<file path="src/rtl/defines.sv">
// ---------------------------------------------------------------------------
// defines: shared types and constants for the I/O timer / interrupt block.
//   scalar_t              - 32-bit I/O bus word
//   IO_TIMER_<reg>        - byte offsets of each register from BASE_ADDRESS
//   IO_TIMER_CTRL_*       - bit positions inside CTRL
//   IO_TIMER_PEND_TIMER   - PENDING / IRQ_EN bit used by the timer
// ---------------------------------------------------------------------------
package defines;

    typedef logic [31:0] scalar_t;

    localparam logic [4:0] IO_TIMER_COUNT   = 5'h00;
    localparam logic [4:0] IO_TIMER_RELOAD  = 5'h04;
    localparam logic [4:0] IO_TIMER_CTRL    = 5'h08;
    localparam logic [4:0] IO_TIMER_PENDING = 5'h0C;
    localparam logic [4:0] IO_TIMER_IRQ_EN  = 5'h10;
    localparam logic [4:0] IO_TIMER_ACK     = 5'h14;

    localparam int IO_TIMER_CTRL_ENABLE   = 0;
    localparam int IO_TIMER_CTRL_PERIODIC = 1;
    localparam int IO_TIMER_PEND_TIMER    = 0;

endpackage

</file>
<file path="src/rtl/irq_edge_detect.sv">
// ---------------------------------------------------------------------------
// irq_edge_detect: two-flop synchronizer plus rising-edge detector for a
// bank of asynchronous interrupt lines.
//   clk      - system clock
//   reset    - asynchronous active-high reset, clears all flops
//   async_in - WIDTH asynchronous input lines
//   rise     - one-cycle pulse per line on a synchronized 0->1 transition
// ---------------------------------------------------------------------------
module irq_edge_detect #(
    parameter int WIDTH = 1
) (
    input  logic             clk,
    input  logic             reset,
    input  logic [WIDTH-1:0] async_in,
    output logic [WIDTH-1:0] rise
);

    logic [WIDTH-1:0] sync1;
    logic [WIDTH-1:0] sync2;
    logic [WIDTH-1:0] prev;

    always_ff @(posedge clk or posedge reset) begin
        if (reset) begin
            sync1 <= '0;
            sync2 <= '0;
            prev  <= '0;
        end else begin
            sync1 <= async_in;
            sync2 <= sync1;
            prev  <= sync2;
        end
    end

    // The pulse is combinational off the second sync stage; the consumer's
    // PENDING register is the third flop in the path.
    assign rise = sync2 & ~prev;

endmodule

</file>
<file path="src/rtl/io_timer_intc.sv">
// ---------------------------------------------------------------------------
// io_timer_intc: memory-mapped 32-bit down-counting timer and edge-triggered
// interrupt controller on the non-cacheable I/O bus.
//   clk, reset     - system clock, asynchronous active-high reset
//   io_write_en    - write strobe (one cycle per access)
//   io_read_en     - read strobe (one cycle per access)
//   io_address     - byte address; bits [1:0] ignored
//   io_write_data  - write data
//   io_read_data   - registered read data, valid the cycle after io_read_en
//   ext_irq        - asynchronous external interrupt sources
//   interrupt_req  - registered level interrupt, |(PENDING & IRQ_EN)
//
// Bus protocol: every access completes in the cycle its strobe is sampled;
// there is no ready/backpressure. When both strobes are high the write is
// performed and the read returns the register contents from before it.
// ---------------------------------------------------------------------------
module io_timer_intc
    import defines::*;
#(
    parameter scalar_t BASE_ADDRESS = 32'hFFFF_0100,
    parameter int      NUM_EXT_IRQ  = 4
) (
    input  logic                   clk,
    input  logic                   reset,
    input  logic                   io_write_en,
    input  logic                   io_read_en,
    input  scalar_t                io_address,
    input  scalar_t                io_write_data,
    output scalar_t                io_read_data,
    input  logic [NUM_EXT_IRQ-1:0] ext_irq,
    output logic                   interrupt_req
);

    localparam int PW = NUM_EXT_IRQ + 1;

    localparam logic [2:0] W_COUNT   = IO_TIMER_COUNT[4:2];
    localparam logic [2:0] W_RELOAD  = IO_TIMER_RELOAD[4:2];
    localparam logic [2:0] W_CTRL    = IO_TIMER_CTRL[4:2];
    localparam logic [2:0] W_PENDING = IO_TIMER_PENDING[4:2];
    localparam logic [2:0] W_IRQ_EN  = IO_TIMER_IRQ_EN[4:2];
    localparam logic [2:0] W_ACK     = IO_TIMER_ACK[4:2];

    // Registers
    scalar_t       count;
    scalar_t       reload;
    logic          ctrl_enable;
    logic          ctrl_periodic;
    logic [PW-1:0] pending;
    logic [PW-1:0] irq_en;

    // Word-granular decode: subtracting the base lets any aligned base work.
    logic [29:0] word_off;
    logic [2:0]  word_idx;
    logic        hit;
    logic        unused_addr_bits;

    assign word_off         = io_address[31:2] - BASE_ADDRESS[31:2];
    assign word_idx         = word_off[2:0];
    assign hit              = (word_off[29:3] == '0) && (word_idx <= W_ACK);
    assign unused_addr_bits = ^io_address[1:0];

    logic wr_reload, wr_ctrl, wr_irq_en, wr_ack;
    assign wr_reload = io_write_en && hit && (word_idx == W_RELOAD);
    assign wr_ctrl   = io_write_en && hit && (word_idx == W_CTRL);
    assign wr_irq_en = io_write_en && hit && (word_idx == W_IRQ_EN);
    assign wr_ack    = io_write_en && hit && (word_idx == W_ACK);

    logic [NUM_EXT_IRQ-1:0] ext_rise;

    irq_edge_detect #(.WIDTH(NUM_EXT_IRQ)) u_edge (
        .clk      (clk),
        .reset    (reset),
        .async_in (ext_irq),
        .rise     (ext_rise)
    );

    // Timer and pending next-state. Bus writes are applied after the timer
    // step so a RELOAD or CTRL write overrides the timer's own update, while
    // the fire event itself depends only on the pre-write ENABLE.
    logic          timer_fire;
    scalar_t       count_next;
    logic          enable_next;
    logic          periodic_next;
    logic [PW-1:0] ack_mask;
    logic [PW-1:0] pending_next;

    always_comb begin
        timer_fire    = ctrl_enable && (count == '0);
        count_next    = count;
        enable_next   = ctrl_enable;
        periodic_next = ctrl_periodic;

        if (ctrl_enable) begin
            if (count == '0) begin
                if (ctrl_periodic) count_next  = reload;
                else               enable_next = 1'b0;
            end else begin
                count_next = count - 32'd1;
            end
        end

        if (wr_ctrl) begin
            enable_next   = io_write_data[IO_TIMER_CTRL_ENABLE];
            periodic_next = io_write_data[IO_TIMER_CTRL_PERIODIC];
        end
        if (wr_reload) count_next = io_write_data;

        // New events are ORed in after the acknowledge so a set wins.
        ack_mask     = wr_ack ? io_write_data[PW-1:0] : '0;
        pending_next = (pending & ~ack_mask) | {ext_rise, timer_fire};
    end

    // Read mux from current (pre-write) register values.
    scalar_t read_mux;

    always_comb begin
        read_mux = '0;
        if (hit) begin
            case (word_idx)
                W_COUNT:   read_mux = count;
                W_RELOAD:  read_mux = reload;
                W_CTRL: begin
                    read_mux[IO_TIMER_CTRL_ENABLE]   = ctrl_enable;
                    read_mux[IO_TIMER_CTRL_PERIODIC] = ctrl_periodic;
                end
                W_PENDING: read_mux[PW-1:0] = pending;
                W_IRQ_EN:  read_mux[PW-1:0] = irq_en;
                default:   read_mux = '0;
            endcase
        end
    end

    always_ff @(posedge clk or posedge reset) begin
        if (reset) begin
            count         <= '0;
            reload        <= '0;
            ctrl_enable   <= 1'b0;
            ctrl_periodic <= 1'b0;
            pending       <= '0;
            irq_en        <= '0;
            io_read_data  <= '0;
            interrupt_req <= 1'b0;
        end else begin
            count         <= count_next;
            ctrl_enable   <= enable_next;
            ctrl_periodic <= periodic_next;
            pending       <= pending_next;
            if (wr_reload) reload <= io_write_data;
            if (wr_irq_en) irq_en <= io_write_data[PW-1:0];
            if (io_read_en) io_read_data <= read_mux;
            interrupt_req <= |(pending & irq_en);
        end
    end

endmodule

</file>
<file path="config.mk">
export PLATFORM = ihp-sg13g2
export DESIGN_NAME = io_timer_intc
export DESIGN_NICKNAME = d
export VERILOG_FILES = /design/src/rtl/defines.sv /design/src/rtl/irq_edge_detect.sv /design/src/rtl/io_timer_intc.sv
export SDC_FILE = /design/constraint.sdc
export NUM_CORES = 1
export LEC_CHECK = 0
export BUFFER_PORTS_ARGS = -buffer_cell sg13g2_buf_2
export CORE_MARGIN = 17
export CORE_UTILIZATION = 50
export CTS_CLUSTER_DIAMETER = 150
export DETAILED_ROUTE_END_ITERATION = 16
export GPL_ROUTABILITY_DRIVEN = 0
export PLACE_DENSITY = 0.73
export SKIP_LAST_GASP = 1
export SYNTH_ARGS = -nofsm -noshare
export SYNTH_HDL_FRONTEND = slang
export SYNTH_SLANG_ARGS = --single-unit
export TNS_END_PERCENT = 5
</file>
<file path="constraint.sdc">
create_clock -name clk -period 3.05 [get_ports clk]
set_input_delay 0.305 -clock clk [delete_from_list [all_inputs] [get_ports clk]]
set_output_delay 0.305 -clock clk [all_outputs]
set_load 0.005 [all_outputs]
</file>
Word level (Yosys, flattened, before mapping)
Index checks and enable logic that the tools add are counted.
{"block": "word_totals", "word_cells": 52, "output_inout_bits": 33, "register_bits": 121}
{"block": "op_classes", "bitwise_logic": 6, "addsub": 2, "n_eq_ne": 6, "order_cmp": 1, "mux": 13, "n_reduce_logical": 13}
{"op": "32-bit 2-to-1 mux", "n": 5}
{"op": "27-bit one-hot mux with 2 select lines", "n": 1}
{"op": "32-bit logical NOT", "n": 1}
{"op": "32-bit by 1-bit subtractor with 32-bit output (second input constant)", "n": 1}
{"op": "30-bit subtractor (second input constant)", "n": 1}
{"op": "27-bit logical NOT", "n": 1}
{"op": "3-bit one-hot mux with 4 select lines", "n": 1}
{"op": "5-bit bitwise AND", "n": 2}
{"op": "2-bit one-hot mux with 5 select lines", "n": 1}
{"op": "1-bit logical AND", "n": 7}
{"op": "3-bit by 2-bit == test with 1-bit output (second input constant)", "n": 2}
{"op": "3-bit == test (second input constant)", "n": 2}
{"op": "5-bit 2-to-1 mux", "n": 1}
{"op": "5-bit NOT", "n": 1}
{"op": "5-bit bitwise OR", "n": 1}
{"op": "5-bit OR reduction", "n": 1}
{"op": "4-bit bitwise AND", "n": 1}
{"op": "1-bit 2-to-1 mux", "n": 4}
{"op": "4-bit NOT", "n": 1}
{"op": "3-bit by 1-bit == test with 1-bit output (second input constant)", "n": 1}
{"op": "3-bit <= comparator (second input constant)", "n": 1}
{"op": "3-bit logical NOT", "n": 1}
{"op": "3-bit != test (second input constant)", "n": 1}
{"op": "2-bit AND reduction", "n": 1}
{"op": "2-bit nonzero test", "n": 1}

Depth between registers and ports, before layout
Gate-level depths: netlist of run 1.
{"block": "logic_depth", "word_depth": 9, "depth_mapped": 10, "ltp_nobuf": 6}

By module
Synthesis of run 1 repeated with hierarchy kept, for this count alone.
{"block": "hier_totals", "hier_cells": 652, "hier_area_um2": 11354.5}
{"mod": "io_timer_intc", "cells_each": 635, "instances": 1, "area_each_um2": 10710.4}
{"mod": "irq_edge_detect", "cells_each": 17, "instances": 1, "area_each_um2": 644.1}

Worst setup path after synthesis of run 1
OpenSTA, ideal clock, no wires.
{"block": "synth_path", "path_kind": "in2reg", "start": "input io_address[11]", "end": "register count[4]", "setup_time_ns": 0.122, "t_arrival_ns": 1.351, "n_path_buf": 2, "cell_stages": 7, "slack_ns": 1.577, "path_cell_list": "nor4_1 -> nand4_1 -> nor4_1 -> and4_1 -> buf_8 -> buf_8 -> mux2_1"}
{"block": "synth_between", "elab_chain_cells": 7}
{"element": "start, declared", "line": "io_timer_intc.sv:27", "source": "input scalar_t io_address,"}
{"element": "30-bit subtractor *", "line": "io_timer_intc.sv:57", "source": "assign word_off = io_address[31:2] - BASE_ADDRESS[31:2];"}
{"element": "27-bit logical NOT *", "line": "io_timer_intc.sv:59", "source": "assign hit = (word_off[29:3] == '0) && (word_idx <= W_ACK);"}
{"element": "1-bit logical AND *", "line": "io_timer_intc.sv:59"}
{"element": "1-bit logical AND * (2 in series)", "line": "io_timer_intc.sv:63", "source": "assign wr_reload = io_write_en && hit && (word_idx == W_RELOAD);"}
{"element": "3-bit != test (no source line) or 2-bit nonzero test (tied branches)"}
{"element": "2-bit AND reduction (no source line)"}
{"element": "end signal, assigned", "line": "io_timer_intc.sv:144", "source": "count <= count_next;"}
{"element": "end, declared", "line": "io_timer_intc.sv:44", "source": "scalar_t count;"}
Mark *: on every way between the ends. The rest lies on a longest branch, timed or not.
A chain may end at the register's enable or synchronous reset.

Worst setup path after layout of run 1
{"block": "layout_path", "start": "register count[14]", "end": "register count[22]"}
{"block": "layout_between", "elab_chain_cells": 4}
{"element": "32-bit by 1-bit subtractor with 32-bit output or 32-bit logical NOT (tied branches)", "line": "io_timer_intc.sv:98, io_timer_intc.sv:94"}
{"element": "32-bit 2-to-1 mux", "line": "io_timer_intc.sv:94", "source": "if (count == '0) begin"}
{"element": "32-bit 2-to-1 mux", "line": "io_timer_intc.sv:93", "source": "if (ctrl_enable) begin"}
{"element": "32-bit 2-to-1 mux", "line": "io_timer_intc.sv:106", "source": "if (wr_reload) count_next = io_write_data;"}
Several ways; a longest one is shown, not always the timed one. The select of a mux whose other input is x is not followed.

==> impl_metrics.yaml, run 1 <==
route:
  route.metal4.wl_um: 1180
  drt-vias-per-instance: 6.67
  drt-initial-drc-count: 418
  avgRoutedWirePerCell_um: 30.4
  firstDrtPassIters: 4
  drc: 0
  vias: 5414
  antenna_left: 0
  dr_wl_metal3_um: 11100
  routed_wl_um: 24700
  wl_metal2_um: 12400
sta:
  drv_fanout: 1
  hold_viol_final: 0
  worst_pin_slew_ps: 488
  setup_viol: 0
  finalMaxSlewViolations: 0
  max_freq_mhz: 455
  worst_clock_skew_ps: 20.1
  fin_crit_ps: 2200
  fin_crit_sh: 0.720
  setup_tns_ps: 0
  slew_headroom: 0.805
  grt_setup_unrepaired: "no"
floorplanning:
  die-area_um2: 33900
  core_um2: 22000
  rows: 39
  die_x_um: 184
  n_tap_cell: 0
  die_h_um: 184
  io_pins: 105
  start_util: 0.511
power:
  seq_power_share: 0.480
  p_clk_frac: 0.496
  cellPowerDensity_nw_per_um2: 321
  power_switching_uw: 672
  netSwitchingFraction: 0.154
  p_leak_uw: 0.621
  power.internal_uw: 3700
  p_total_uw: 4370
  comb_power_share: 0.025
  vdd_drop_max_mv: 4.19
yosys:
  synth-seq-cells: 121
  ys_top_cells_by_count: "dfrbpq_1, o21ai_1, a22oi_1, inv_1, nand2b_1"
  yosysMostFrequentCell: "dfrbpq_1"
  syn_inst: 638
  netlist_area_um2: 11300
  synth_top_area_share: 0.527
  synthTopCellsByArea: "dfrbpq_1, o21ai_1, mux2_1"
  yosys.area.top_type: "dfrbpq_1"
  synthFlopType: "dfrbpq_1"
  ys_types: 33
  synth.avg_cell_area_um2: 17.6
  seq_area_frac_synth: 0.527
  synth_nets: 710
  yosys_warnings: 1
global_routing:
  grt_usage: 0.0985
  grt_antenna_before_repair: 0
  grt_max_degree: 17
  grt_pass1_vias: 5498
  grt_pass1_wl_um: 38200
  grt-ovfl-total: 0
clock_network:
  ctsHoldBuffers: 0
  cts_tree: "built"
  cts_buffers: 49
  cts.reportedPaths.clkPinSlew_ps: 20
  clk_latency_ps: 370
  cts_sinks: 121
  cts_setup_buffers: 0
  ctsResizeCount: 0
  cts_buffer_depth: 3
  h-tree-depth: 5
  clockRootBuffer: "buf_8"
worst_setup_path:
  cp_cell_sequence: "nor4_2, nand4_1, nor4_2, buf_1, a21oi_1, mux2_1, mux2_1"
  crit_path_top_delay_cell: "nand4_1"
  crit_required_ps: 3280
  cp_max_fo: 7
  cp.arrival_ps: 2430
  cp-end-kind: "flip-flop"
  criticalPathCategory: "flip-flop to flip-flop"
  max_stage_delay_ps: 480
  critPathLaunchType: "flip-flop"
final_layout:
  layout-drive-gt1-share: 0.201
  layout.nets: 879
  n_antenna_cell: 0
  syn2layout_area_growth_pct: 21.1
run_status:
  violations: "fanout limit"
  status: "finished, violations left"
placement:
  portBuffers: 102
  dpl.hpwl_um: 18500
run:
  drv_cap: 0
min_path:
  hold_class: "input port to flip-flop"
## cell usage in the layout, fill, tap and decap left out
master	netlist	layout
dfrbpq_1	121	121
buf_2	11	102
o21ai_1	93	93
buf_1	22	64
inv_1	44	51
a22oi_1	50	50
nand2b_1	42	42
nand2_1	38	38
mux2_1	36	36
buf_8	9	33
a21oi_1	28	28
nor2_1	27	27
buf_16	0	16
nor4_1	15	15
nor3_1	13	13
nand4_1	13	13
nand3_1	11	11
or4_1	11	11
nor4_2	7	7
and2_1	5	5
a21o_1	5	5
or3_1	5	5
or2_1	4	4
nand3b_1	4	4
and3_1	3	3
nor2b_1	2	2
and4_1	2	2
nor3_2	2	2
a221oi_1	2	2
nor2_2	2	2
xor2_1	2	2
mux4_1	2	2
nand2_2	1	1
## logic make-up (layout without fill, tap and decap cells)
| family | after synthesis | in the layout | share of synthesized area |
|---|---|---|---|
| AOI/OAI and AO/OA | 178 | 178 | 0.154 |
| buffers and inverters | 92 | 266 | 0.0710 |
| xor gates and xnor gates | 2 | 2 | 0.00258 |
| DFF | 121 | 121 | 0.527 |
| and+or+nand+nor | 207 | 207 | 0.181 |
| muxes | 38 | 38 | 0.0648 |
## critical path, delay by kind of cell, from the launching register on
kind	cells	cell delay, ps
buf+inv	1	260
flops	1	240
mux	2	260
simple gates	3	1190
compound gates	1	120
## layout make-up
type	count	area [µm²]
Fill cell	1106	8380
Multi-Input combinational cell	425	4530
Sequential cell	121	5930
Clock inverter	7	38.1
Clock buffer	49	1500
Timing Repair Buffer	166	1390
Inverter	44	240
## state kept, by name (all words and copies together), names as in the netlist
signal,cells
u_edge.sync2,4
count,32
irq_en,5
pending,5
ctrl_periodic,1
ctrl_enable,1
u_edge.sync1,4
u_edge.prev,4
interrupt_req,1
io_read_data,32
reload,32
## power by group through the flow
stage / combinational, µW / clock [µW] / sequential, µW
floorplan: 49.9 / 0 / 2120
global placement: 104 / 0 / 2110
detailed placement: 107 / 0 / 2110
CTS: 108 / 2180 / 2100
global route: 118 / 2270 / 2100
finish: 108 / 2170 / 2100
## metal layers
layer,vias up,global-route usage,part of all wire
Metal5,-,0,0.0017
Metal4,4,0.00278,0.048
Metal1,2726,-,-
Metal3,182,0.156,0.45
Metal2,2502,0.246,0.50
## final timing paths
| kind | startpoint | end | slack (ps) | cells after the start |
|---|---|---|---|---|
| worst min-delay path | ext_irq[1] | u_edge.sync1[1] | 40 | 1 |
| min in group asynchronous | reset | u_edge.sync2[1] | 310 | 2 |
| worst max-delay path | count[14] | count[22] | 850 | 7 |
| worst min register to register | u_edge.sync1[1] | u_edge.sync2[1] | 190 | 0 |
| worst max register to register | count[14] | count[22] | 850 | 7 |
| max in group asynchronous | reset | reload[19] | 2000 | 5 |
## metrics by stage
step	area [µm²]	setup slack (ps)	hold WS, ps	util	instances
after global routing	13600	669	1.47	0.619	812
after detailed placement	12100	931	184	0.549	756
after floorplan	11300	465	184	-	638
after CTS	13600	890	19.3	0.619	812
final	13600	853	35.5	0.619	812
after global placement	12100	1000	184	0.549	756
No activity file was read; power rests on OpenSTA's default activity.
==> run 2: changes to the inputs <==
--- a/config.mk
+++ b/config.mk
@@ -5,6 +5,7 @@
 export SDC_FILE = /design/constraint.sdc
 export NUM_CORES = 1
 export LEC_CHECK = 0
+export ABC_AREA = 1
 export BUFFER_PORTS_ARGS = -buffer_cell sg13g2_buf_2
 export CORE_MARGIN = 17
 export CORE_UTILIZATION = 50
==> constraint.sdc (replaced) <==
create_clock -name clk -period 2.1 [get_ports clk]
set_input_delay 0.21 -clock clk [delete_from_list [all_inputs] [get_ports clk]]
set_output_delay 0.21 -clock clk [all_outputs]
set_load 0.005 [all_outputs]
==> run 2 against run 1 <==
  * Non-clock buffer count grew 66
  * Maximum frequency grew 4.2%
  * Clock skew shrank 15 ps
  * Combinational power grew 71%
  * Sequential share of layout area shrank 4.8 points
  * Clock power grew 46%
  * Hold slack lost 7.6 ps
  * Final area grew 12%
  * Total power grew 46%
  * Critical path depth grew 7
  * The flow finishes with violations (fanout limit, setup timing)
  * Highest routed layer is now Metal4
  * Critical path type unchanged
==> impl_metrics.yaml, run 2 <==
run_status:
  status: "finished, violations left"
  violations: "fanout limit, setup timing"
floorplanning:
  rows: 40
  io_pins: 105
  core_um2: 23400
  die_x_um: 190
  n_tap_cell: 0
  die_h_um: 190
  die-area_um2: 35900
  start_util: 0.516
placement:
  place_inst: 1025
  dpl.hpwl_um: 19800
  portBuffers: 102
clock_network:
  h-tree-depth: 5
  cts_sinks: 121
  cts_tree: "built"
  clk_latency_ps: 370
  clockRootBuffer: "buf_8"
  cts.reportedPaths.clkPinSlew_ps: 30
  cts_buffer_depth: 3
  cts_buffers: 49
power:
  power.internal_uw: 5390
  cellPowerDensity_nw_per_um2: 418
  power_switching_uw: 1010
  netSwitchingFraction: 0.158
  seq_power_share: 0.477
  p_leak_uw: 0.602
  vdd_drop_max_mv: 13.1
  comb_power_share: 0.029
  p_clk_frac: 0.494
worst_setup_path:
  max_stage_delay_ps: 210
  cp_cell_sequence: "nor2_2, nand4_1, nor3_2, nand4_1, nor3_2, nand3_1, nor3_2, nand3_1, nand2_2, nand2_2, buf_8, buf_8, nand2_1, o21ai_1"
  cp.arrival_ps: 2360
  cp-end-kind: "flip-flop"
  crit_path_top_delay_cell: "nand4_1"
  cp_max_fo: 7
  criticalPathCategory: "flip-flop to flip-flop"
  critPathLaunchType: "flip-flop"
  crit_start: "count[1]"
  crit_required_ps: 2350
  r2r_start: "count[1]"
  cpMostUsedCell: "nor3_2"
yosys:
  synth.avg_cell_area_um2: 14.1
  syn_inst: 858
  yosys_warnings: 1
  synth_top_area_share: 0.490
  synth_compound_area_frac: 0.127
  synthTopCellsByArea: "dfrbpq_1, nand2_1, nand3_1"
  ys_top_cells_by_count: "nand2_1, dfrbpq_1, inv_1, nand3_1, o21ai_1"
  seq_area_frac_synth: 0.490
  netlist_area_um2: 12100
  ys_types: 28
  synthMuxAreaShare: 0
  synth-seq-cells: 121
  synth_comb_area_leader: "simple AND/OR/NAND/NOR gates"
  synth-xor-area-share: 0.0120
  synthFlopType: "dfrbpq_1"
  yosysMostFrequentCell: "nand2_1"
  yosys.area_share.simple: 0.297
  yosys.area.top_type: "dfrbpq_1"
  synth_nets: 930
route:
  drc: 0
  drt-vias-per-instance: 5.92
  antenna_left: 0
  avgRoutedWirePerCell_um: 24.0
  drt-initial-drc-count: 334
  route.metal4.wl_um: 1300
  routed_wl_um: 26400
  vias: 6517
  dr_wl_metal3_um: 11700
  wl_metal2_um: 13400
  firstDrtPassIters: 4
final_layout:
  final_common_cell: "nand2_1"
  reg_top3: "count (32), io_read_data (32), reload (32)"
  syn2layout_area_growth_pct: 26.6
  utilization: 0.653
  layout-drive-gt1-share: 0.172
  n_antenna_cell: 0
  layoutNonFillerInstCount: 1101
  final_cell_mix: "nand2_1, dfrbpq_1, buf_2"
  layout.nets: 1168
sta:
  setup_viol: 8
  max_freq_mhz: 474
  slew_headroom: 0.878
  worst_pin_slew_ps: 306
  fin_crit_ps: 2110
  setup_ws_ps: -8.42
  grt_setup_unrepaired: "yes"
  drv_fanout: 1
  holdWs_ps: 27.9
  hold_viol_final: 0
  fin_crit_sh: 1.00
  worst_clock_skew_ps: 4.99
  finalMaxSlewViolations: 0
min_path:
  hold_class: "input port to flip-flop"
  holdCritStartpoint: "io_write_data[18]"
global_routing:
  grt-ovfl-total: 0
  grt_pass1_vias: 6469
  grt_antenna_before_repair: 0
  grt_max_degree: 17
  grt_usage: 0.0980
  grt_pass1_wl_um: 41300
run:
  drv_cap: 0
-- run 2: repair_timing --
item / 4_1_cts / 5_1_grt
hold endpoints to repair: 4 / 0
hold buffers: 4 / 0
setup endpoints to repair: 0 / 32
setup buffers: 0 / 16
gates resized for setup: 0 / 12
-- run 2: power by group through the flow --
stage               registers [µW]  logic, µW  clock network (µW)
floorplan                     3080       88.2                   0
global placement              3080        179                   0
detailed placement            3080        180                   0
CTS                           3060        186                3170
global route                  3050        206                3310
finish                        3060        185                3160
-- run 2: path summary, 6_finish.rpt --
path                                     to  slack (ps)  cells past startpoint
min                              reload[18]          30                      3
max in group asynchronous        reload[19]        1350                      5
min reg2reg                 u_edge.sync2[3]         190                      0
max reg2reg                       count[21]          -8                     14
max                               count[21]          -8                     14
min in group asynchronous  io_read_data[20]          90                      2
-- run 2: area by class of cell --
| cell class | count | area [µm²] |
|---|---|---|
| Clock buffer | 49 | 1500 |
| Clock inverter | 7 | 38.1 |
| Fill cell | 1229 | 8120 |
| Inverter | 93 | 512 |
| Multi-Input combinational cell | 599 | 5270 |
| Sequential cell | 121 | 5930 |
| Timing Repair Buffer | 232 | 2060 |
-- run 2: per-layer routing --
metal | part of all wire | GRT usage | up-vias
Metal5 | 0 | 0 | -
Metal2 | 0.51 | 0.243 | 2916
Metal4 | 0.049 | 0.00273 | 0
Metal3 | 0.44 | 0.156 | 188
Metal1 | - | - | 3413
-- run 2: cell families after synthesis --
| logic type | count (synthesis) |
|---|---|
| AND/OR/NAND/NOR | 433 |
| XOR/XNOR | 10 |
| buffers and inverters | 138 |
| AO/OA/AOI/OAI | 156 |
| flip-flops | 121 |
-- run 2: worst max-delay path, delay by kind of cell (launching register included) --
family / cells / cell delay [ps]
buffers and inverters: 2 / 190
flip-flops: 1 / 190
AO/OA/AOI/OAI: 1 / 40
AND/OR/NAND/NOR: 11 / 1560
-- run 2: per-stage QoR --
| step | total power, µW | setup WS [ps] | area [µm²] | TNS [ps] |
|---|---|---|---|---|
| floorplan | 3170 | 201 | 12100 | 0 |
| global placement | 3260 | 122 | 13500 | 0 |
| detailed placement | 3260 | 84.3 | 13500 | 0 |
| CTS | 6410 | 54.2 | 15100 | 0 |
| global route | 6570 | -154 | 15300 | -3880 |
| finish | 6400 | -8.42 | 15300 | -29.3 |
